File: src/rtl/mc_pkg.sv
// Shared encodings for the multicycle controller: state enum, opcodes and mux/ALU codes.
// Build option: define MC_JUMP_EN to decode the j instruction (adds the JEX state).
package mc_pkg;

`ifdef MC_JUMP_EN
  typedef enum logic [3:0] {
    ST_FETCH, ST_DECODE, ST_MEMADR, ST_MEMRD, ST_MEMWB, ST_MEMWR,
    ST_RTYPEEX, ST_ALUWB, ST_BEQEX, ST_ADDIEX, ST_ADDIWB, ST_JEX
  } state_t;
`else
  typedef enum logic [3:0] {
    ST_FETCH, ST_DECODE, ST_MEMADR, ST_MEMRD, ST_MEMWB, ST_MEMWR,
    ST_RTYPEEX, ST_ALUWB, ST_BEQEX, ST_ADDIEX, ST_ADDIWB
  } state_t;
`endif

  localparam logic [5:0] OP_LW    = 6'b100011;
  localparam logic [5:0] OP_SW    = 6'b101011;
  localparam logic [5:0] OP_RTYPE = 6'b000000;
  localparam logic [5:0] OP_BEQ   = 6'b000100;
  localparam logic [5:0] OP_ADDI  = 6'b001000;
  localparam logic [5:0] OP_J     = 6'b000010;

  localparam logic [1:0] ALUOP_ADD   = 2'b00;
  localparam logic [1:0] ALUOP_SUB   = 2'b01;
  localparam logic [1:0] ALUOP_FUNCT = 2'b10;

  localparam logic [1:0] PCSRC_ALU    = 2'b00;
  localparam logic [1:0] PCSRC_ALUOUT = 2'b01;
  localparam logic [1:0] PCSRC_JUMP   = 2'b10;

  localparam logic [1:0] ALUSRCB_REG   = 2'b00;
  localparam logic [1:0] ALUSRCB_FOUR  = 2'b01;
  localparam logic [1:0] ALUSRCB_IMM   = 2'b10;
  localparam logic [1:0] ALUSRCB_IMMSH = 2'b11;

  function automatic logic op_legal(input logic [5:0] op);
    logic ok;
    ok = (op == OP_LW) || (op == OP_SW) || (op == OP_RTYPE) ||
         (op == OP_BEQ) || (op == OP_ADDI);
`ifdef MC_JUMP_EN
    ok = ok || (op == OP_J);
`endif
    return ok;
  endfunction

endpackage

File: src/rtl/multicycle_outdec.sv
// Combinational state-to-control decode for multicycle_ctrl (MC_JUMP_EN adds the JEX decode).
// Strobes are forced low while reset_n is asserted so nothing fires during reset.
module multicycle_outdec
  import mc_pkg::*;
(
  input  state_t     state,
  input  logic [5:0] op,
  input  logic       memrdy,
  input  logic       zero,
  input  logic       reset_n,
  output logic       memreq,
  output logic       lord,
  output logic       memwrite,
  output logic       irwrite,
  output logic       pcwrite,
  output logic       branch,
  output logic       pcen,
  output logic       alusrca,
  output logic       regdst,
  output logic       memtoreg,
  output logic       regwrite,
  output logic [1:0] pcsrc,
  output logic [1:0] alusrcb,
  output logic [1:0] aluop,
  output logic       illop
);

  always_comb begin
    memreq   = 1'b0;
    lord     = 1'b0;
    memwrite = 1'b0;
    irwrite  = 1'b0;
    pcwrite  = 1'b0;
    branch   = 1'b0;
    alusrca  = 1'b0;
    regdst   = 1'b0;
    memtoreg = 1'b0;
    regwrite = 1'b0;
    pcsrc    = PCSRC_ALU;
    alusrcb  = ALUSRCB_REG;
    aluop    = ALUOP_ADD;
    illop    = 1'b0;
    if (!reset_n) begin
      alusrcb = ALUSRCB_FOUR;
    end else begin
      case (state)
        ST_FETCH: begin
          memreq  = 1'b1;
          alusrcb = ALUSRCB_FOUR;
          irwrite = memrdy;
          pcwrite = memrdy;
        end
        ST_DECODE: begin
          alusrcb = ALUSRCB_IMMSH;
          illop   = !op_legal(op);
        end
        ST_MEMADR, ST_ADDIEX: begin
          alusrca = 1'b1;
          alusrcb = ALUSRCB_IMM;
        end
        ST_MEMRD: begin
          memreq = 1'b1;
          lord   = 1'b1;
        end
        ST_MEMWB: begin
          memtoreg = 1'b1;
          regwrite = 1'b1;
        end
        ST_MEMWR: begin
          memreq   = 1'b1;
          lord     = 1'b1;
          memwrite = 1'b1;
        end
        ST_RTYPEEX: begin
          alusrca = 1'b1;
          aluop   = ALUOP_FUNCT;
        end
        ST_ALUWB: begin
          regdst   = 1'b1;
          regwrite = 1'b1;
        end
        ST_BEQEX: begin
          alusrca = 1'b1;
          aluop   = ALUOP_SUB;
          pcsrc   = PCSRC_ALUOUT;
          branch  = 1'b1;
        end
        ST_ADDIWB: regwrite = 1'b1;
`ifdef MC_JUMP_EN
        ST_JEX: begin
          pcsrc   = PCSRC_JUMP;
          pcwrite = 1'b1;
        end
`endif
        default: ;
      endcase
    end
    pcen = pcwrite | (branch & zero);
  end

endmodule

File: src/rtl/multicycle_ctrl.sv
// Multicycle MIPS-subset control FSM: state register and next-state logic; outputs via multicycle_outdec.
// Build option: MC_JUMP_EN enables the j instruction; without it opcode 000010 is illegal.
module multicycle_ctrl
  import mc_pkg::*;
(
  input  logic       clk,
  input  logic       reset_n,
  input  logic [5:0] op,
  input  logic       zero,
  input  logic       memrdy,
  output logic       memreq,
  output logic       lord,
  output logic       memwrite,
  output logic       irwrite,
  output logic       pcwrite,
  output logic       branch,
  output logic       pcen,
  output logic       alusrca,
  output logic       regdst,
  output logic       memtoreg,
  output logic       regwrite,
  output logic [1:0] pcsrc,
  output logic [1:0] alusrcb,
  output logic [1:0] aluop,
  output logic       illop
);

  state_t state, state_nxt;

  always_ff @(posedge clk or negedge reset_n) begin
    if (!reset_n) state <= ST_FETCH;
    else          state <= state_nxt;
  end

  always_comb begin
    state_nxt = state;
    case (state)
      ST_FETCH:   if (memrdy) state_nxt = ST_DECODE;
      ST_DECODE: begin
        case (op)
          OP_LW, OP_SW: state_nxt = ST_MEMADR;
          OP_RTYPE:     state_nxt = ST_RTYPEEX;
          OP_BEQ:       state_nxt = ST_BEQEX;
          OP_ADDI:      state_nxt = ST_ADDIEX;
`ifdef MC_JUMP_EN
          OP_J:         state_nxt = ST_JEX;
`endif
          default:      state_nxt = ST_FETCH;
        endcase
      end
      // op is only looked at here and in DECODE; the instruction register keeps it stable
      ST_MEMADR: begin
        if (op == OP_SW)      state_nxt = ST_MEMWR;
        else if (op == OP_LW) state_nxt = ST_MEMRD;
        else                  state_nxt = ST_FETCH;
      end
      ST_MEMRD:   if (memrdy) state_nxt = ST_MEMWB;
      ST_MEMWR:   if (memrdy) state_nxt = ST_FETCH;
      ST_RTYPEEX: state_nxt = ST_ALUWB;
      ST_ADDIEX:  state_nxt = ST_ADDIWB;
      default:    state_nxt = ST_FETCH;
    endcase
  end

  multicycle_outdec u_outdec (
    .state    (state),
    .op       (op),
    .memrdy   (memrdy),
    .zero     (zero),
    .reset_n  (reset_n),
    .memreq   (memreq),
    .lord     (lord),
    .memwrite (memwrite),
    .irwrite  (irwrite),
    .pcwrite  (pcwrite),
    .branch   (branch),
    .pcen     (pcen),
    .alusrca  (alusrca),
    .regdst   (regdst),
    .memtoreg (memtoreg),
    .regwrite (regwrite),
    .pcsrc    (pcsrc),
    .alusrcb  (alusrcb),
    .aluop    (aluop),
    .illop    (illop)
  );

endmodule

File: config.mk
export PLATFORM = asap7
export DESIGN_NAME = multicycle_ctrl
export DESIGN_NICKNAME = d
export VERILOG_FILES = /design/src/rtl/mc_pkg.sv /design/src/rtl/multicycle_outdec.sv /design/src/rtl/multicycle_ctrl.sv
export SDC_FILE = /design/constraint.sdc
export NUM_CORES = 1
export LEC_CHECK = 0
export ABC_AREA = 1
export BUFFER_PORTS_ARGS = -buffer_cell BUFx2_ASAP7_75t_R
export CAP_MARGIN = 10
export CORE_MARGIN = 2
export CORE_UTILIZATION = 54
export CORNER = TC
export DETAILED_ROUTE_END_ITERATION = 10
export PLACE_DENSITY = 0.85
export SLEW_MARGIN = 25
export SYNTH_ARGS = -nofsm -noshare
export SYNTH_HDL_FRONTEND = slang
export SYNTH_SLANG_ARGS = --single-unit
File: constraint.sdc
# times in ps, capacitances in fF
create_clock -name clk -period 440 [get_ports clk]
set_input_delay 44 -clock clk [delete_from_list [all_inputs] [get_ports clk]]
set_output_delay 44 -clock clk [all_outputs]
set_load 0.5 [all_outputs]
File: asap7_excerpts/config.mk
# From asap7/config.mk (excerpt)
# A value set with ?= is a default, which the design's own settings replace.
export DONT_USE_CELLS          = *x1p*_ASAP7* *xp*_ASAP7*
export DONT_USE_CELLS          += SDF* ICG*
export IO_PLACER_H             ?= M4
export IO_PLACER_V             ?= M5
export MIN_ROUTING_LAYER       ?= M2
export MIN_CLK_ROUTING_LAYER   ?= M4
export MAX_ROUTING_LAYER       ?= M7
File: asap7_excerpts/tech.lef
# From asap7/lef/asap7_tech_1x_201209.lef (excerpt)
LAYER M2
  TYPE ROUTING ;
  DIRECTION HORIZONTAL ;
  WIDTH 0.018 ;
  PITCH 0.045 0.036 ;
END M2
LAYER M3
  TYPE ROUTING ;
  DIRECTION VERTICAL ;
  PITCH 0.036 ;
  WIDTH 0.018 ;
END M3
LAYER M4
  TYPE ROUTING ;
  DIRECTION HORIZONTAL ;
  PITCH 0.048 ;
  WIDTH 0.024 ;
END M4
LAYER M5
  TYPE ROUTING ;
  DIRECTION VERTICAL ;
  PITCH 0.048 ;
  WIDTH 0.024 ;
END M5
LAYER M6
  TYPE ROUTING ;
  DIRECTION HORIZONTAL ;
  PITCH 0.064 ;
  WIDTH 0.032 ;
END M6
LAYER M7
  TYPE ROUTING ;
  DIRECTION VERTICAL ;
  PITCH 0.064 ;
  WIDTH 0.032 ;
  TYPE ROUTING ;
  DIRECTION VERTICAL ;
END M7
# From asap7/lef/asap7sc7p5t_28_R_1x_220121a.lef (excerpt)
SITE asap7sc7p5t
  CLASS CORE ;
  SIZE 0.054 BY 0.270 ;
END asap7sc7p5t
File: asap7_excerpts/setRC.tcl
# From asap7/setRC.tcl (excerpt)
# kohm/um and fF/um, for estimates until the routed wires are extracted.
set_layer_rc -layer M2 -resistance 4.62311E-02 -capacitance 1.84542E-01
set_layer_rc -layer M3 -resistance 3.63251E-02 -capacitance 1.53955E-01
set_layer_rc -layer M4 -resistance 2.03083E-02 -capacitance 1.89434E-01
set_layer_rc -layer M5 -resistance 1.93005E-02 -capacitance 1.71593E-01
set_layer_rc -layer M6 -resistance 1.18619E-02 -capacitance 1.76146E-01
set_layer_rc -layer M7 -resistance 1.25311E-02 -capacitance 1.47030E-01
set_wire_rc -signal -resistance 3.23151E-02 -capacitance 1.73323E-01
set_wire_rc -clock -resistance 5.13971E-02 -capacitance 1.44549E-01
File: asap7_excerpts/cells.lib
/* Excerpt of the cell library that the flow read, with its values unchanged. Cells: for some kinds
   of gate, the type with the most total area after synthesis of the first run. It also covers part
   of the worst setup path after layout of the first run. Delay tables are given for some arcs of
   that path, cut to the rows and columns near its slews and loads. Where several tables fit an
   arc's edges, the slowest sets its delay; tables that set no delay on this path are left out. The
   other tables are samples, cut to their first index points. All files have the units and
   conditions of the first. Everything else is left out. */
/* asap7/lib/NLDM/asap7sc7p5t_AO_RVT_TT_nldm_211120.lib.gz */
library (asap7sc7p5t_AO_RVT_TT_nldm_211120) {
  delay_model : table_lookup;
  capacitive_load_unit (1,ff);
  leakage_power_unit : "1pW";
  time_unit : "1ps";
  voltage_unit : "1V";
  input_threshold_pct_fall : 50;
  input_threshold_pct_rise : 50;
  nom_temperature : 25;
  nom_voltage : 0.7;
  output_threshold_pct_fall : 50;
  output_threshold_pct_rise : 50;
  slew_lower_threshold_pct_fall : 10;
  slew_lower_threshold_pct_rise : 10;
  slew_upper_threshold_pct_fall : 90;
  slew_upper_threshold_pct_rise : 90;
  operating_conditions (PVT_0P7V_25C) {
    process : 1;
    temperature : 25;
    voltage : 0.7;
  }
  lu_table_template (delay_template_7x7_x1) {
    variable_1 : input_net_transition;
    variable_2 : total_output_net_capacitance;
  }
  cell (AO21x2_ASAP7_75t_R) {
    area : 0.10206;
    pin (Y) {
      direction : output;
      function : "(A1 * A2) + (B)";
      max_capacitance : 92.16;
      timing () {
        related_pin : "B";
        timing_sense : positive_unate;
        timing_type : combinational;
        when : "(!A1 * A2)";
        cell_fall (delay_template_7x7_x1) {
          index_1 ("10, 20");
          index_2 ("1.44, 2.88");
          values ( \
            "26.6295, 30.1124", \
            "29.1894, 32.6963" \
          );
        }
      }
    }
    pin (A1) {
      direction : input;
      capacitance : 0.556339;
      rise_capacitance : 0.556339;
      fall_capacitance : 0.548766;
    }
    pin (A2) {
      direction : input;
      capacitance : 0.5718;
      rise_capacitance : 0.5718;
      fall_capacitance : 0.571398;
    }
    pin (B) {
      direction : input;
      capacitance : 0.572446;
      rise_capacitance : 0.565206;
      fall_capacitance : 0.572446;
    }
  }
  cell (AOI21x1_ASAP7_75t_R) {
    area : 0.11664;
    leakage_power () {
      value : 126.959;
    }
    pin (Y) {
      direction : output;
      function : "(!A1 * !B) + (!A2 * !B)";
      max_capacitance : 23.04;
    }
    pin (A1) {
      direction : input;
      capacitance : 1.11252;
      rise_capacitance : 1.09883;
      fall_capacitance : 1.11252;
    }
    pin (A2) {
      direction : input;
      capacitance : 0.963289;
      rise_capacitance : 0.963289;
      fall_capacitance : 0.962465;
    }
    pin (B) {
      direction : input;
      capacitance : 1.13437;
      rise_capacitance : 1.13437;
      fall_capacitance : 1.1324;
    }
  }
}
/* asap7/lib/NLDM/asap7sc7p5t_INVBUF_RVT_TT_nldm_220122.lib.gz */
library (asap7sc7p5t_INVBUF_RVT_TT_nldm_211120) {
  lu_table_template (delay_template_7x7_x1) {
    variable_1 : input_net_transition;
    variable_2 : total_output_net_capacitance;
  }
  cell (BUFx2_ASAP7_75t_R) {
    area : 0.0729;
    pin (Y) {
      direction : output;
      function : "A";
      max_capacitance : 92.16;
      timing () {
        related_pin : "A";
        timing_sense : positive_unate;
        timing_type : combinational;
        cell_fall (delay_template_7x7_x1) {
          index_1 ("5, 10, 20");
          index_2 ("1.44, 2.88");
          values ( \
            "18.469, 21.5177", \
            "20.1543, 23.2247", \
            "23.8343, 26.8191" \
          );
        }
      }
    }
    pin (A) {
      direction : input;
      capacitance : 0.534279;
      rise_capacitance : 0.534279;
      fall_capacitance : 0.53423;
    }
  }
  cell (INVx2_ASAP7_75t_R) {
    area : 0.05832;
    pin (Y) {
      direction : output;
      function : "!A";
      max_capacitance : 92.16;
      timing () {
        related_pin : "A";
        timing_sense : negative_unate;
        timing_type : combinational;
        cell_fall (delay_template_7x7_x1) {
          index_1 ("10, 20");
          index_2 ("1.44, 2.88");
          values ( \
            "7.30973, 9.83937", \
            "9.59509, 12.9774" \
          );
        }
      }
    }
    pin (A) {
      direction : input;
      capacitance : 1.19281;
      rise_capacitance : 1.19281;
      fall_capacitance : 1.19161;
    }
  }
}
/* asap7/lib/NLDM/asap7sc7p5t_SEQ_RVT_TT_nldm_220123.lib */
library (asap7sc7p5t_SEQ_RVT_TT_nldm_220123) {
  lu_table_template (delay_template_7x7) {
    variable_1 : input_net_transition;
    variable_2 : total_output_net_capacitance;
  }
  power_lut_template (passive_power_template_7x1) {
    variable_1 : input_transition_time;
  }
  cell (DFFASRHQNx1_ASAP7_75t_R) {
    area : 0.37908;
    leakage_power () {
      value : 288.555;
    }
    pin (QN) {
      direction : output;
      function : "IQN";
      max_capacitance : 46.08;
      timing () {
        related_pin : "CLK";
        timing_sense : non_unate;
        timing_type : rising_edge;
        cell_fall (delay_template_7x7) {
          index_1 ("10, 20, 40");
          index_2 ("5.76, 11.52");
          values ( \
            "82.3745, 103.994", \
            "85.7377, 107.359", \
            "91.4094, 113.046" \
          );
        }
      }
    }
    pin (CLK) {
      direction : input;
      capacitance : 0.462899;
      rise_capacitance : 0.462899;
      fall_capacitance : 0.461096;
      internal_power () {
        when : "(!D * !RESETN * !SETN * !QN)";
        rise_power (passive_power_template_7x1) {
          index_1 ("5, 10, 20");
          values ( \
            "0.267014, 0.264108, 0.259228" \
          );
        }
      }
    }
    pin (D) {
      direction : input;
      capacitance : 0.561679;
      rise_capacitance : 0.561679;
      fall_capacitance : 0.558755;
    }
    pin (RESETN) {
      direction : input;
      capacitance : 0.73979;
      rise_capacitance : 0.73979;
      fall_capacitance : 0.737324;
    }
    pin (SETN) {
      direction : input;
      capacitance : 1.07945;
      rise_capacitance : 1.07724;
      fall_capacitance : 1.07945;
    }
    ff (IQN,IQNN) {
      clear : "!SETN";
      clocked_on : "CLK";
      next_state : "!D";
      preset : "!RESETN";
    }
  }
}
/* asap7/lib/NLDM/asap7sc7p5t_SIMPLE_RVT_TT_nldm_211120.lib.gz */
library (asap7sc7p5t_SIMPLE_RVT_TT_nldm_211120) {
  lu_table_template (delay_template_7x7_x1) {
    variable_1 : input_net_transition;
    variable_2 : total_output_net_capacitance;
  }
  power_lut_template (power_template_7x7_x1) {
    variable_1 : input_transition_time;
    variable_2 : total_output_net_capacitance;
  }
  cell (AND3x4_ASAP7_75t_R) {
    area : 0.20412;
    pin (Y) {
      direction : output;
      function : "(A * B * C)";
      max_capacitance : 184.32;
      timing () {
        related_pin : "A";
        timing_sense : positive_unate;
        timing_type : combinational;
        cell_fall (delay_template_7x7_x1) {
          index_1 ("5, 10");
          index_2 ("2.88, 5.76");
          values ( \
            "23.5001, 26.9339", \
            "25.1354, 28.5694" \
          );
        }
      }
    }
    pin (A) {
      direction : input;
      capacitance : 0.994911;
      rise_capacitance : 0.993495;
      fall_capacitance : 0.994911;
    }
    pin (B) {
      direction : input;
      capacitance : 0.952843;
      rise_capacitance : 0.952843;
      fall_capacitance : 0.916372;
    }
    pin (C) {
      direction : input;
      capacitance : 0.984791;
      rise_capacitance : 0.984791;
      fall_capacitance : 0.947261;
    }
  }
  cell (NAND2x1_ASAP7_75t_R) {
    area : 0.08748;
    leakage_power () {
      value : 91.2355;
    }
    pin (Y) {
      direction : output;
      function : "(!A) + (!B)";
      max_capacitance : 46.08;
      timing () {
        related_pin : "A";
        timing_sense : negative_unate;
        timing_type : combinational;
        cell_rise (delay_template_7x7_x1) {
          index_1 ("80, 160");
          index_2 ("0.72, 1.44, 2.88");
          values ( \
            "29.1912, 34.8475, 43.9521", \
            "40.4332, 48.1528, 60.5689" \
          );
        }
      }
    }
    pin (A) {
      direction : input;
      capacitance : 0.990183;
      rise_capacitance : 0.990183;
      fall_capacitance : 0.953971;
    }
    pin (B) {
      direction : input;
      capacitance : 0.990331;
      rise_capacitance : 0.988843;
      fall_capacitance : 0.990331;
    }
  }
  cell (NOR2x1_ASAP7_75t_R) {
    area : 0.08748;
    leakage_power () {
      value : 82.0628;
    }
    pin (Y) {
      direction : output;
      function : "(!A * !B)";
      max_capacitance : 46.08;
      internal_power () {
        related_pin : "B";
        rise_power (power_template_7x7_x1) {
          index_1 ("5, 10");
          index_2 ("0.72, 1.44");
          values ( \
            "0.228081, 0.232551", \
            "0.22085, 0.227728" \
          );
        }
      }
    }
    pin (A) {
      direction : input;
      capacitance : 1.00136;
      rise_capacitance : 0.963743;
      fall_capacitance : 1.00136;
    }
    pin (B) {
      direction : input;
      capacitance : 1.01718;
      rise_capacitance : 1.01718;
      fall_capacitance : 1.01471;
    }
  }
  cell (OR2x2_ASAP7_75t_R) {
    area : 0.08748;
    pin (Y) {
      direction : output;
      function : "(A) + (B)";
      max_capacitance : 92.16;
      timing () {
        related_pin : "B";
        timing_sense : positive_unate;
        timing_type : combinational;
        cell_rise (delay_template_7x7_x1) {
          index_1 ("40, 80, 160");
          index_2 ("1.44, 2.88");
          values ( \
            "28.5069, 31.9444", \
            "36.1369, 39.7059", \
            "46.4171, 50.254" \
          );
        }
      }
    }
    pin (A) {
      direction : input;
      capacitance : 0.506717;
      rise_capacitance : 0.495458;
      fall_capacitance : 0.506717;
    }
    pin (B) {
      direction : input;
      capacitance : 0.520764;
      rise_capacitance : 0.520764;
      fall_capacitance : 0.519559;
    }
  }
}
# --- Word-level counts from Yosys, hierarchy flattened ---
# Index checks and enable logic that the tools add are counted.
op_classes:
  div_mod_pow: 0
  n_mul: 0
  muxes: 33
  reduce_logical: 14
  n_lt_le_gt_ge: 0
  shift: 0
  n_bitwise: 2
  n_addsub: 0
  eq_ne: 17
ops:
  columns: ["operator", "n"]
  rows:
  - ["case mux 4 bit (7 select lines)", 1]
  - ["two-way mux 1 bit", 21]
  - ["== test 4 x 3 -> 1 bit, second input constant", 4]
  - ["case mux 4 bit (4 select lines)", 1]
  - ["== test 4 bit, second input constant", 3]
  - ["== test 6 bit, second input constant", 2]
  - ["two-way mux 4 bit", 3]
  - ["== test 4 x 2 -> 1 bit, second input constant", 2]
  - ["two-way mux 2 bit", 4]
  - ["== test 6 x 3 -> 1 bit, second input constant", 1]
  - ["== test 6 x 4 -> 1 bit, second input constant", 1]
  - ["logical NOT 6 bit", 1]
  - ["inequality test 2 bit, second input constant", 3]
  - ["case mux 2 bit (3 select lines)", 1]
  - ["OR reduction 2 bit", 3]
  - ["OR reduction 3 bit", 2]
  - ["== test 4 x 1 -> 1 bit, second input constant", 1]
  - ["logical NOT 4 bit", 1]
  - ["logical OR 1 bit", 4]
  - ["case mux 2 bit (2 select lines)", 1]
  - ["OR reduction 4 bit", 1]
  - ["two-way mux 3 bit", 1]
  - ["AND reduction 3 bit", 1]
  - ["bitwise AND 1 bit", 1]
  - ["2 further kinds", 2]
word_totals:
  mem_count: 0
  input_bits: 10
  ramBits: 0
  reg_bits: 4
  rom_bits: 0
  elab_cells: 67
  output_inout_bits: 18
  latchBits: 0

# --- Longest topological paths before layout ---
# Gate-level depths: netlist of the first run.
depth:
  ltp_word: 8
  depth_mapped: 8
  depth_no_buf: 7

# --- By module ---
# A second synthesis of the first run with hierarchy kept.
unflattened:
  cells_unflattened: 130
  hier_area_um2: 13.807
modules_own_cells:
  columns: ["module", "n_inst", "cells_per_inst", "area_each_um2", "seq_area_each_um2"]
  rows:
  - ["multicycle_ctrl", 1, 69, 7.946, 1.516]
  - ["multicycle_outdec", 1, 61, 5.861, 0.000]

# --- Least setup slack after synthesis of the first run ---
# No wires, ideal clock.
synth_path:
  path_kind: "flip-flop to output port"
  startpoint: "register state[3]"
  endpoint: "output pcen"
  arrival_ps: 198.1
  n_path_buf: 0
  slack_ps: 197.9
  stages_incl_launch_ff: 6
  required_time_ps: 396.0
  path_cell_list: "DFFASRHQNx1 NAND2x2 OR2x2 INVx2 AND3x4 AO21x2"
synth_lines:
  columns: ["item", "line_no", "rtl"]
  rows:
  - ["from (decl)", "multicycle_ctrl.sv:28", "state_t state, state_nxt;"]
  - ["from (signal assigned)", "multicycle_ctrl.sv:32", "else state <= state_nxt;"]
  - ["logical NOT 4 bit", null, null]
  - ["two-way mux 1 bit (2 in series)", null, null]
  - ["net irwrite", "multicycle_ctrl.sv:14", "output logic irwrite,"]
  - ["bitwise OR 1 bit", "multicycle_outdec.sv:98", "pcen = pcwrite | (branch & zero);"]
  - ["to (decl)", "multicycle_ctrl.sv:17", "output logic pcen,"]
# The timed path passes the listed nets, and every way through them passes these cells.

# --- Worst setup path after layout of the first run ---
layout_path:
  startpoint: "register state[0]"
  endpoint: "output pcen"
layout_between:
  elab_chain_cells: 5
layout_lines:
  columns: ["item", "line_no", "rtl"]
  rows:
  - ["== test 4 bit", "multicycle_outdec.sv:46", "case (state)"]
  - ["two-way mux 1 bit", "multicycle_outdec.sv:46", null]
  - ["two-way mux 1 bit", "multicycle_outdec.sv:43", "if (!reset_n) begin"]
  - ["bitwise AND 1 bit", "multicycle_outdec.sv:98", null]
  - ["bitwise OR 1 bit *", "multicycle_outdec.sv:98", null]
# Every way passes the cells marked *; elsewhere a longest branch is shown, timed or not.

# --- Use of the excerpt's cells after synthesis of the first run ---
synth_cell_usage:
  columns: ["lib_cell", "n", "area_um2"]
  rows:
  - ["NOR2x1", 18, 1.575]
  - ["DFFASRHQNx1", 4, 1.516]
  - ["NAND2x1", 12, 1.050]
  - ["AOI21x1", 6, 0.700]
  - ["BUFx2", 4, 0.292]
  - ["AND3x4", 1, 0.204]
  - ["AO21x2", 1, 0.102]
  - ["OR2x2", 1, 0.087]
  - ["INVx2", 1, 0.058]
  - ["types not in the excerpt (20)", 46, 4.811]
  - ["all cells", 94, 10.396]

# --- Slew, load and delay along the final worst setup path of the first run ---
# With extracted wires. A load is pins plus wire; the timer also models wire resistance, so a delay can differ from the table's value at that load.
layout_launch:
  path_kind: "flip-flop to output port"
  launch_clk_at_ps: 34.5
layout_path_arcs:
  columns: ["lib_cell", "arc", "edges", "input_wire_delay_ps", "input_transition_ps", "load_cap_fF", "arc_delay_ps"]
  rows:
  - ["DFFASRHQNx1", "CLK to QN", "rise to fall", 0.0, 10.0, 8.87, 93.1]
  - ["NAND2x1", "A to Y", "fall to rise", 1.9, 81.1, 2.49, 41.7]
  - ["OR2x2", "B to Y", "rise to rise", 0.1, 44.8, 2.74, 32.4]
  - ["INVx2", "A to Y", "rise to fall", 0.3, 17.4, 1.03, 8.1]
  - ["AND3x4", "A to Y", "fall to fall", 0.1, 7.9, 1.82, 23.2]
  - ["AO21x2", "B to Y", "fall to fall", 0.1, 10.1, 0.55, 24.5]
  - ["BUFx2", "A to Y", "fall to fall", 0.0, 8.3, 0.72, 18.1]
layout_capture:
  arrival_ps: 278.0
  required_time_ps: 396.0
  slack_ps: 118.0

==> flow_metrics.tcl, run 1 <==
set metrics [dict create \
    path_class "register to output port" \
    wl_per_cell_um 1.567 \
    layout_min_cycle_time_ps 322.0 \
    drc 0 \
    crit_slowest_cell "DFFASRHQNx1" \
    cts.sinks 4 \
    crit_fanout 8 \
    yosysMostFrequentCell "NOR2x1" \
    fp.dieArea_sq_um 70.34 \
    tightest_slew_ps 93.17 \
    total_power_mw 0.08772 \
    cts_buffers 3 \
    die_y_um 8.387 \
    gp_congestion 0.5149 \
    rsz0062_at_grt "false" \
    io_pins 28 \
    fin_tns_setup_ps 0 \
    yosysTopAreaCellShare 0.1515 \
    avgViaCountPerCell 5.793 \
    wirelength_um 235 \
    total_leakage_power_nw 10.83 \
    die_w_um 8.387 \
    antenna_cells 0 \
    timing.slew.headroom 0.7088 \
    ys.flop_type "DFFASRHQNx1" \
    core-area_sq_um 17.50 \
    arrival_ps 278 \
    ir_drop_mv 2.269 \
    cts_tree "built" \
    yosysTopAreaCell "NOR2x1" \
    finalSetupViolCount 0 \
    worst_path_largest_cell_delay_ps 93 \
    finalHoldViolations 0 \
    status "completed" \
    crit_buf_inv 2 \
    final_nets 132 \
    portBuffers 26 \
    post-place-ws_ps 157.5 \
    utilization 0.7392 \
    final_area_sq_um 12.93 \
    root_buffer "BUFx2" \
    ys_top_cells_by_count "18 x NOR2x1, 12 x NAND2x1, 8 x INVx1" \
    synth_area_sq_um 10.40 \
    power.density_mw_per_mm2 6783 \
    crit_chain "NAND2x1, OR2x2, INVx2, AND3x4, AO21x2, BUFx2" \
    yosysSeqAreaShare 0.1459 \
    placed_area_sq_um 12.71 \
    grt_pass1_vias 827 \
    grt_max_degree 11 \
    grt_pass1_wl_um 371 \
    max_freq_mhz 3105 \
    htreeDepth 1 \
    vias 869 \
    fin_hold_ws_ps 11.93 \
    cts_resized 0 \
    insertion_delay_ps 34 \
    avgSynthCellArea_sq_um 0.1106 \
    maxCapViolCount 0 \
    area_growth_pct 24.40 \
    place_hpwl_um 211.2 \
    initial_core_util 0.5942 \
    cts_max_path_buffers 2 \
    critPathLaunchType "register" \
    layout-drive-gt1-share 0.4000 \
    largest_register "state" \
    synthCells 94 \
    fin_skew_ps 1.510 \
    synthArstFlopShare 1.000 \
    setup.worst_path.end_class "output port" \
    synth_cell_type_count 29 \
    drt_iter0_drc 24 \
    drv_slew 0 \
    synth_area_leaders "NOR2x1 15%, DFFASRHQNx1 15%, NAND2x1 10%" \
    fin_crit_sh 0.7319 \
    drtAntennaViolNets 0 \
    firstDrtPassIters 2 \
    largest_register_ffs 4 \
    synth.yosys.warnings 1 \
    fin_cells 150 \
    required_ps 396 \
    worstHoldPathType "input pin to asynchronous set/reset pin" \
    fill_cells 106 \
    track_usage 0.04175 \
    hold_buffers 0 \
    setup_slack_ps 118.0 \
    reg_top3 "state: 4 flops" \
    post-place-cells 147 \
    cp_top_family "simple AND/OR/NAND/NOR gates" \
    ys_ff_latch 4 \
    overflow 0 \
    clk_pin_slew_ps 10 \
    postCtsSetupRepairBufs 0 \
    rows 15 \
]
==> final cells by class <==
class / instances / area (sq um) / share of cell area
timing repair buffer: 26 / 1.895 / 0.1466
inverter: 13 / 0.7290 / 0.05637
multi-input combinational: 69 / 7.480 / 0.5784
clock buffer: 3 / 0.2187 / 0.01691
tap: 30 / 0.8748 / 0.06764
sequential: 4 / 1.516 / 0.1172
tie: 5 / 0.2187 / 0.01691
==> path summary, 6_finish.rpt <==
| kind | to | cells after the start | startpoint | slack, ps |
|---|---|---|---|---|
| min | state[0] | 1 | reset_n | 12 |
| max in group asynchronous | state[2] | 1 | reset_n | 414 |
| min reg2reg | state[3] | 1 | state[3] | 82 |
| max reg2reg | state[2] | 6 | state[2] | 196 |
| max | pcen | 6 | state[0] | 118 |
| min in group clk | state[1] | 3 | memrdy | 46 |
==> layer usage <==
| metal | global-route usage | part of all wire | routed length (um) | up-vias |
|---|---|---|---|---|
| M7 | 0 | 0 | 0 | - |
| M6 | 0 | 0 | 0 | 0 |
| M5 | 0.02333 | 0.094 | 22 | 0 |
| M4 | 0.01713 | 0.064 | 15 | 25 |
| M3 | 0.08961 | 0.52 | 122 | 44 |
| M2 | 0.07291 | 0.32 | 75 | 456 |
| M1 | - | - | - | 344 |
==> power breakdown <==
| part | switching [mW] | internal [mW] |
|---|---|---|
| registers | 0.00752 | 0.0112 |
| logic | 0.0347 | 0.0231 |
| clock network | 0.00430 | 0.00685 |
==> cell usage in the layout (no fill, tap or decap) <==
cell type	synthesis	final
NOR2x1	18	18
INVx1	8	8
NAND2x2	5	5
NAND3x1	4	4
DFFASRHQNx1	4	4
AND3x1	1	1
AO21x2	1	1
TIEHIx1	1	4
AOI21x1	6	6
NAND2x1	12	12
OR2x2	1	1
INVx4	2	2
BUFx2	4	29
AND3x4	1	1
AO21x1	1	1
OAI22x1	2	2
INVx3	2	2
TIELOx1	1	1
NOR2x2	2	2
OR4x1	1	1
OR5x1	1	1
AND2x2	4	4
OR3x1	3	3
NOR3x1	1	1
AOI221x1	1	1
AND4x1	2	2
OAI21x1	2	2
INVx2	1	1
==> kinds of logic (layout without fill, tap and decap cells) <==
kind of cell | count (synthesis) | after routing | synth area share
AO/OA/AOI/OAI | 13 | 13 | 0.1557
buffers and inverters | 19 | 42 | 0.1262
flip-flops | 4 | 4 | 0.1459
other | 2 | 5 | 0.008415
AND/OR/NAND/NOR | 56 | 56 | 0.5638
No activity file was read; power rests on OpenSTA's default activity.
==> run 2: changes to the inputs <==
--- a/config.mk
+++ b/config.mk
@@ -5,14 +5,14 @@
 export SDC_FILE = /design/constraint.sdc
 export NUM_CORES = 1
 export LEC_CHECK = 0
-export ABC_AREA = 1
+export ABC_AREA = 0
 export BUFFER_PORTS_ARGS = -buffer_cell BUFx2_ASAP7_75t_R
 export CAP_MARGIN = 10
 export CORE_MARGIN = 2
-export CORE_UTILIZATION = 54
+export CORE_UTILIZATION = 44
 export CORNER = TC
 export DETAILED_ROUTE_END_ITERATION = 10
-export PLACE_DENSITY = 0.85
+export PLACE_DENSITY = 0.76
 export SLEW_MARGIN = 25
 export SYNTH_ARGS = -nofsm -noshare
 export SYNTH_HDL_FRONTEND = slang
==> constraint.sdc (replaced) <==
# times in ps, capacitances in fF
create_clock -name clk -period 270 [get_ports clk]
set_input_delay 27 -clock clk [delete_from_list [all_inputs] [get_ports clk]]
set_output_delay 27 -clock clk [all_outputs]
set_load 0.5 [all_outputs]
==> run 2 against run 1 <==
Compared with the run above:
- area after synthesis shrank 15%
- cell count is the same
- worst setup slack lost 110 ps
- die area grew 2.5%
- power grew to 3.1 times the previous value
- synthesized cell count shrank 14%
- sequential power grew 68%
- hold slack lost 0.61 ps
- register-to-register slack lost 170 ps
- non-clock buffer count grew 14
- critical path depth is the same
- sequential cell count is the same
==> flow_metrics.tcl, run 2 <==
set metrics [dict create \
    final_nets 130 \
    drt_iter0_drc 12 \
    die_y_um 8.492 \
    cts_tree "built" \
    ys_top_cells_by_count "12 x AND3x1, 8 x INVx1, 6 x BUFx2" \
    critPathLaunchType "register" \
    largest_register_ffs 4 \
    grt_pass1_wl_um 393 \
    crit_slowest_cell "DFFASRHQNx1" \
    crit_path_frequent_cell "AND2x4" \
    vias 908 \
    gp_congestion 0.5023 \
    synthArstFlopShare 1.000 \
    cp_top_family "simple AND/OR/NAND/NOR gates" \
    path_class "register to output port" \
    yosysSeqAreaShare 0.1708 \
    portBuffers 26 \
    largest_register "state" \
    total_leakage_power_nw 10.86 \
    insertion_delay_ps 35 \
    yosysTopAreaCellShare 0.1708 \
    fp.dieArea_sq_um 72.11 \
    maxCapViolCount 0 \
    clk_pin_slew_ps 10 \
    synthCells 81 \
    area_growth_pct 42.53 \
    cts_max_path_buffers 2 \
    overflow 0 \
    wirelength_um 260 \
    ys_ff_latch 4 \
    worst_path_largest_cell_delay_ps 58 \
    yosysMostFrequentCell "AND3x1" \
    fin_hold_ws_ps 11.32 \
    drtAntennaViolNets 0 \
    fin_crit_sh 0.9783 \
    track_usage 0.04254 \
    yosysTopAreaCell "DFFASRHQNx1" \
    worstHoldPathType "input pin to asynchronous set/reset pin" \
    antenna_cells 0 \
    crit_chain "BUFx6f, AND2x4, AND2x4, AND3x2, AO21x1, BUFx2" \
    fin_skew_ps 1.493 \
    htreeDepth 1 \
    avgSynthCellArea_sq_um 0.1096 \
    place_hpwl_um 201.6 \
    die_w_um 8.492 \
    synth_area_sq_um 8.879 \
    layout.cells.most_common "BUFx2" \
    finalHoldViolations 0 \
    synth.yosys.warnings 1 \
    io_pins 28 \
    finalSetupViolCount 0 \
    reg_top3 "state: 4 flops" \
    wl_per_cell_um 1.733 \
    crit_fanout 8 \
    ir_drop_mv 7.374 \
    utilization 0.6616 \
    firstDrtPassIters 2 \
    grt_pass1_vias 828 \
    initial_core_util 0.4642 \
    rows 16 \
    synth_cell_type_count 28 \
    setup.worst_path.end_class "output port" \
    drv_slew 0 \
    power.density_mw_per_mm2 21760 \
    cts.sinks 4 \
    root_buffer "BUFx2" \
    status "completed" \
    timing.slew.headroom 0.8047 \
    grt_max_degree 18 \
    max_freq_mhz 3786 \
    arrival_ps 237 \
    cts_buffers 3 \
    tightest_slew_ps 62.49 \
    ys.flop_type "DFFASRHQNx1" \
    layout_min_cycle_time_ps 264.1 \
    synth_area_leaders "DFFASRHQNx1 17%, AND3x1 12%, AND4x1 5.7%" \
    avgViaCountPerCell 6.053 \
    layout_common_cells "30 x BUFx2, 12 x BUFx3, 11 x AND3x1" \
    crit_buf_inv 2 \
    drc 0 \
    required_ps 243 \
    layout-drive-gt1-share 0.5508 \
    total_power_mw 0.2754 \
    core-area_sq_um 19.13 \
]
[run 2: cell count changes after synthesis, sizes merged, moves of 4 or more]
| cell | delta |
|---|---|
| AOI21 | -6 |
| AND3 | +10 |
| AND4 | +5 |
| NOR2 | -16 |
| AO21 | +4 |
| INV | -4 |
| OA21 | +4 |
| NAND2 | -14 |
[run 2: path summary, 6_finish.rpt]
| path | startpoint | end | cells after the start | slack (ps) |
|---|---|---|---|---|
| setup / recovery | state[1] | pcen | 6 | 6 |
| setup reg to reg | state[2] | state[1] | 6 | 27 |
| max in group asynchronous | reset_n | state[3] | 2 | 242 |
| hold reg to reg | state[0] | state[3] | 2 | 84 |
| hold / removal | reset_n | state[2] | 2 | 11 |
| min in group clk | memrdy | state[2] | 2 | 31 |
[run 2: metrics by stage]
stage | instances | instance area, sq um | setup TNS, ps | worst slack [ps]
floorplan | 84 | 9.010 | 0 | 54.82
global placement | 138 | 11.52 | 0 | 27.70
detailed placement | 138 | 11.52 | 0 | 27.22
CTS | 144 | 12.04 | 0 | 2.967
global route | 150 | 12.66 | -0.04904 | -0.04904
finish | 150 | 12.66 | 0 | 5.861
[run 2: timing repair]
| item | in CTS | in global routing |
|---|---|---|
| setup buffers | 2 | 6 |
| gates resized for setup | 0 | 3 |
| endpoints found under the hold margin | 4 | 0 |
| hold buffers | 1 | 0 |
| setup endpoints to repair | 3 | 3 |
| pin swaps | 0 | 1 |
[run 2: logic make-up after synthesis]
group | count (synthesis) | share of synthesized area
buf+inv | 18 | 0.1330
compound gates | 18 | 0.2381
flops | 4 | 0.1708
other cells | 2 | 0.009852
xor+xnor | 2 | 0.03777
simple gates | 37 | 0.4105
[run 2: metal layers]
layer  global-route usage  up-vias  wire length, um  share of wire
M4                0.02287       10               29           0.11
M6                      0        0                0              0
M1                      -      360                -              -
M2                0.08363      481               96           0.37
M3                0.08466       57              125           0.48
M7                      0        -                0              0
M5                0.01605        0                9          0.035
[run 2: area by class of cell]
| cell class | count | area (sq um) |
|---|---|---|
| multi-input cells | 57 | 6.167 |
| flip-flops and latches | 4 | 1.516 |
| inverters | 9 | 0.4374 |
| fillers | 117 | 6.474 |
| repair buffers | 40 | 3.164 |
| tie cells | 5 | 0.2187 |
| clock buffers | 3 | 0.2187 |
| well taps | 32 | 0.9331 |
[run 2: power by group]
part	total [mW]	switching, mW	internal (mW)	leakage [nW]
combinational	0.226	0.100	0.126	10.0
sequential	0.0314	0.00495	0.0264	0.659
clock	0.0181	0.00699	0.0112	0.205
total	0.275	0.112	0.163	10.9
==> run 3: changes to the inputs <==
==> constraint.sdc (replaced) <==
# times in ps, capacitances in fF
create_clock -name clk -period 270 [get_ports clk]
set_input_delay 13.5 -clock clk [delete_from_list [all_inputs] [get_ports clk]]
set_output_delay 13.5 -clock clk [all_outputs]
set_load 0.5 [all_outputs]
==> run 3 against run 2 <==
Compared with the run above:
- routed wire length shrank 5.8%
- hold slack gained 4.6 ps
- design area shrank 4.7%
- non-clock buffer count shrank 5
- utilization shrank 3.1 points
- critical path depth shrank 1
- die area is the same
- register-to-register slack gained 9 ps
==> flow_metrics.tcl, run 3 (synthesized netlist as in run 2, its figures left out) <==
set metrics [dict create \
    drv_slew 0 \
    firstDrtPassIters 2 \
    die_y_um 8.492 \
    htreeDepth 1 \
    final_nets 125 \
    arrival_ps 251 \
    total_leakage_power_nw 9.876 \
    crit_path_start "state[2]" \
    crit_end "pcen" \
    required_ps 257 \
    finalSetupViolCount 0 \
    crit_fanout 8 \
    status "completed" \
    max_freq_mhz 3782 \
    layout.cells.most_common "BUFx2" \
    ir_drop_mv 5.544 \
    swShare 0.4251 \
    fin_tns_setup_ps 0 \
    r2r_end "state[0]" \
    gp_congestion 0.5379 \
    root_buffer "BUFx2" \
    cts_tree "built" \
    drtAntennaViolNets 0 \
    fin_cells 145 \
    initial_core_util 0.4642 \
    portBuffers 26 \
    path_class "register to output port" \
    drt_iter0_drc 22 \
    reg_top3 "state: 4 flops" \
    die_w_um 8.492 \
    critPathLaunchType "register" \
    hold_depth 2 \
    post-place-ws_ps 33.20 \
    crit_chain "AND2x4, AND2x2, AND3x1, AO21x1, BUFx2" \
    p_int_mw 0.1409 \
    rr_startpoint "state[2]" \
    fin_crit_sh 0.9794 \
    cts_buffers 3 \
    grt_max_degree 15 \
    area_growth_pct 35.80 \
    grt_pass1_wl_um 388 \
    timing.slew.headroom 0.7969 \
    cts_max_path_buffers 2 \
    clk_pin_slew_ps 12 \
    combPwrFrac 0.783 \
    drc 0 \
    cts_resized 0 \
    crit_slowest_cell "DFFASRHQNx1" \
    antenna_cells 0 \
    largest_register "state" \
    io_pins 28 \
    cts.sinks 4 \
    worstHoldPathType "input pin to register" \
    track_usage 0.04325 \
    wl_per_cell_um 1.690 \
    avgViaCountPerCell 6.076 \
    r2r_cells 4 \
    fin_skew_ps 2.591 \
    utilization 0.6303 \
    r2r_slack_ps 36 \
    worst_path_largest_cell_delay_ps 82 \
    finalHoldViolations 0 \
    insertion_delay_ps 36 \
    setup.worst_path.end_class "output port" \
    power.density_mw_per_mm2 20320 \
    tightest_slew_ps 65.00 \
    layout_min_cycle_time_ps 264.4 \
    layout_common_cells "31 x BUFx2, 12 x AND3x1, 8 x INVx1" \
    fp.dieArea_sq_um 72.11 \
    p_sw_mw 0.1042 \
    largest_register_ffs 4 \
    rows 16 \
    layout-drive-gt1-share 0.5133 \
    vias 881 \
    wirelength_um 245 \
    fin_hold_ws_ps 15.96 \
    overflow 0 \
    core-area_sq_um 19.13 \
    setup_slack_ps 5.560 \
    seq_power_share 0.138 \
    maxCapViolCount 0 \
    grt_pass1_vias 815 \
    place_hpwl_um 197.2 \
    post-place-cells 137 \
    power.share.clock 0.079 \
]
[run 3: how the worst min path moves through the flow]
stage | startpoint | to | slack [ps]
floorplan | reset_n | state[0] | -8
global placement | reset_n | state[3] | 19
detailed placement | reset_n | state[3] | 19
CTS | memrdy | state[2] | 18
global route | memrdy | state[2] | 17
finish | memrdy | state[2] | 16
[run 3: power groups by stage]
| stage | combinational [mW] | sequential (mW) | clock, mW |
|---|---|---|---|
| 3_5_place_dp | 0.174 | 0.0409 | 0 |
| 4_1_cts | 0.188 | 0.0346 | 0.0185 |
| 6_report | 0.192 | 0.0338 | 0.0194 |
| 2_1_floorplan | 0.148 | 0.0349 | 0 |
| 3_3_place_gp | 0.175 | 0.0403 | 0 |
| 5_1_grt | 0.201 | 0.0342 | 0.0204 |
[run 3: metrics by stage]
step / cell area [sq um] / total power [mW]
floorplan: 9.010 / 0.1827
global placement: 11.43 / 0.2149
detailed placement: 11.43 / 0.2153
CTS: 11.97 / 0.2415
global route: 12.06 / 0.2554
finish: 12.06 / 0.2450
[run 3: timing repair]
item / CTS / global route
hold endpoints to repair: 4 / 0
setup buffers: 2 / 1
hold buffers: 2 / 0
setup endpoints to repair: 1 / 1
[run 3: layout make-up]
| class | count | area, sq um |
|---|---|---|
| clock buffers | 3 | 0.2187 |
| fillers | 119 | 7.071 |
| inverters | 9 | 0.4228 |
| multi-input cells | 57 | 6.094 |
| flip-flops and latches | 4 | 1.516 |
| well taps | 32 | 0.9331 |
| tie cells | 5 | 0.2187 |
| repair buffers | 35 | 2.654 |
[run 3: layer usage]
layer | wire, um | vias to the layer above | GRT usage | share of wire
M2 | 88 | 457 | 0.08367 | 0.36
M3 | 107 | 63 | 0.08112 | 0.44
M7 | 0 | - | 0 | 0
M4 | 34 | 10 | 0.02639 | 0.14
M1 | - | 351 | - | -
M6 | 0 | 0 | 0 | 0
M5 | 14 | 0 | 0.02140 | 0.057
[run 3: worst max-delay path, delay by kind of cell, from the launching register on]
family	cells	cell delay, ps
compound gates	1	22
flops	1	82
simple gates	3	93
buf+inv	1	17
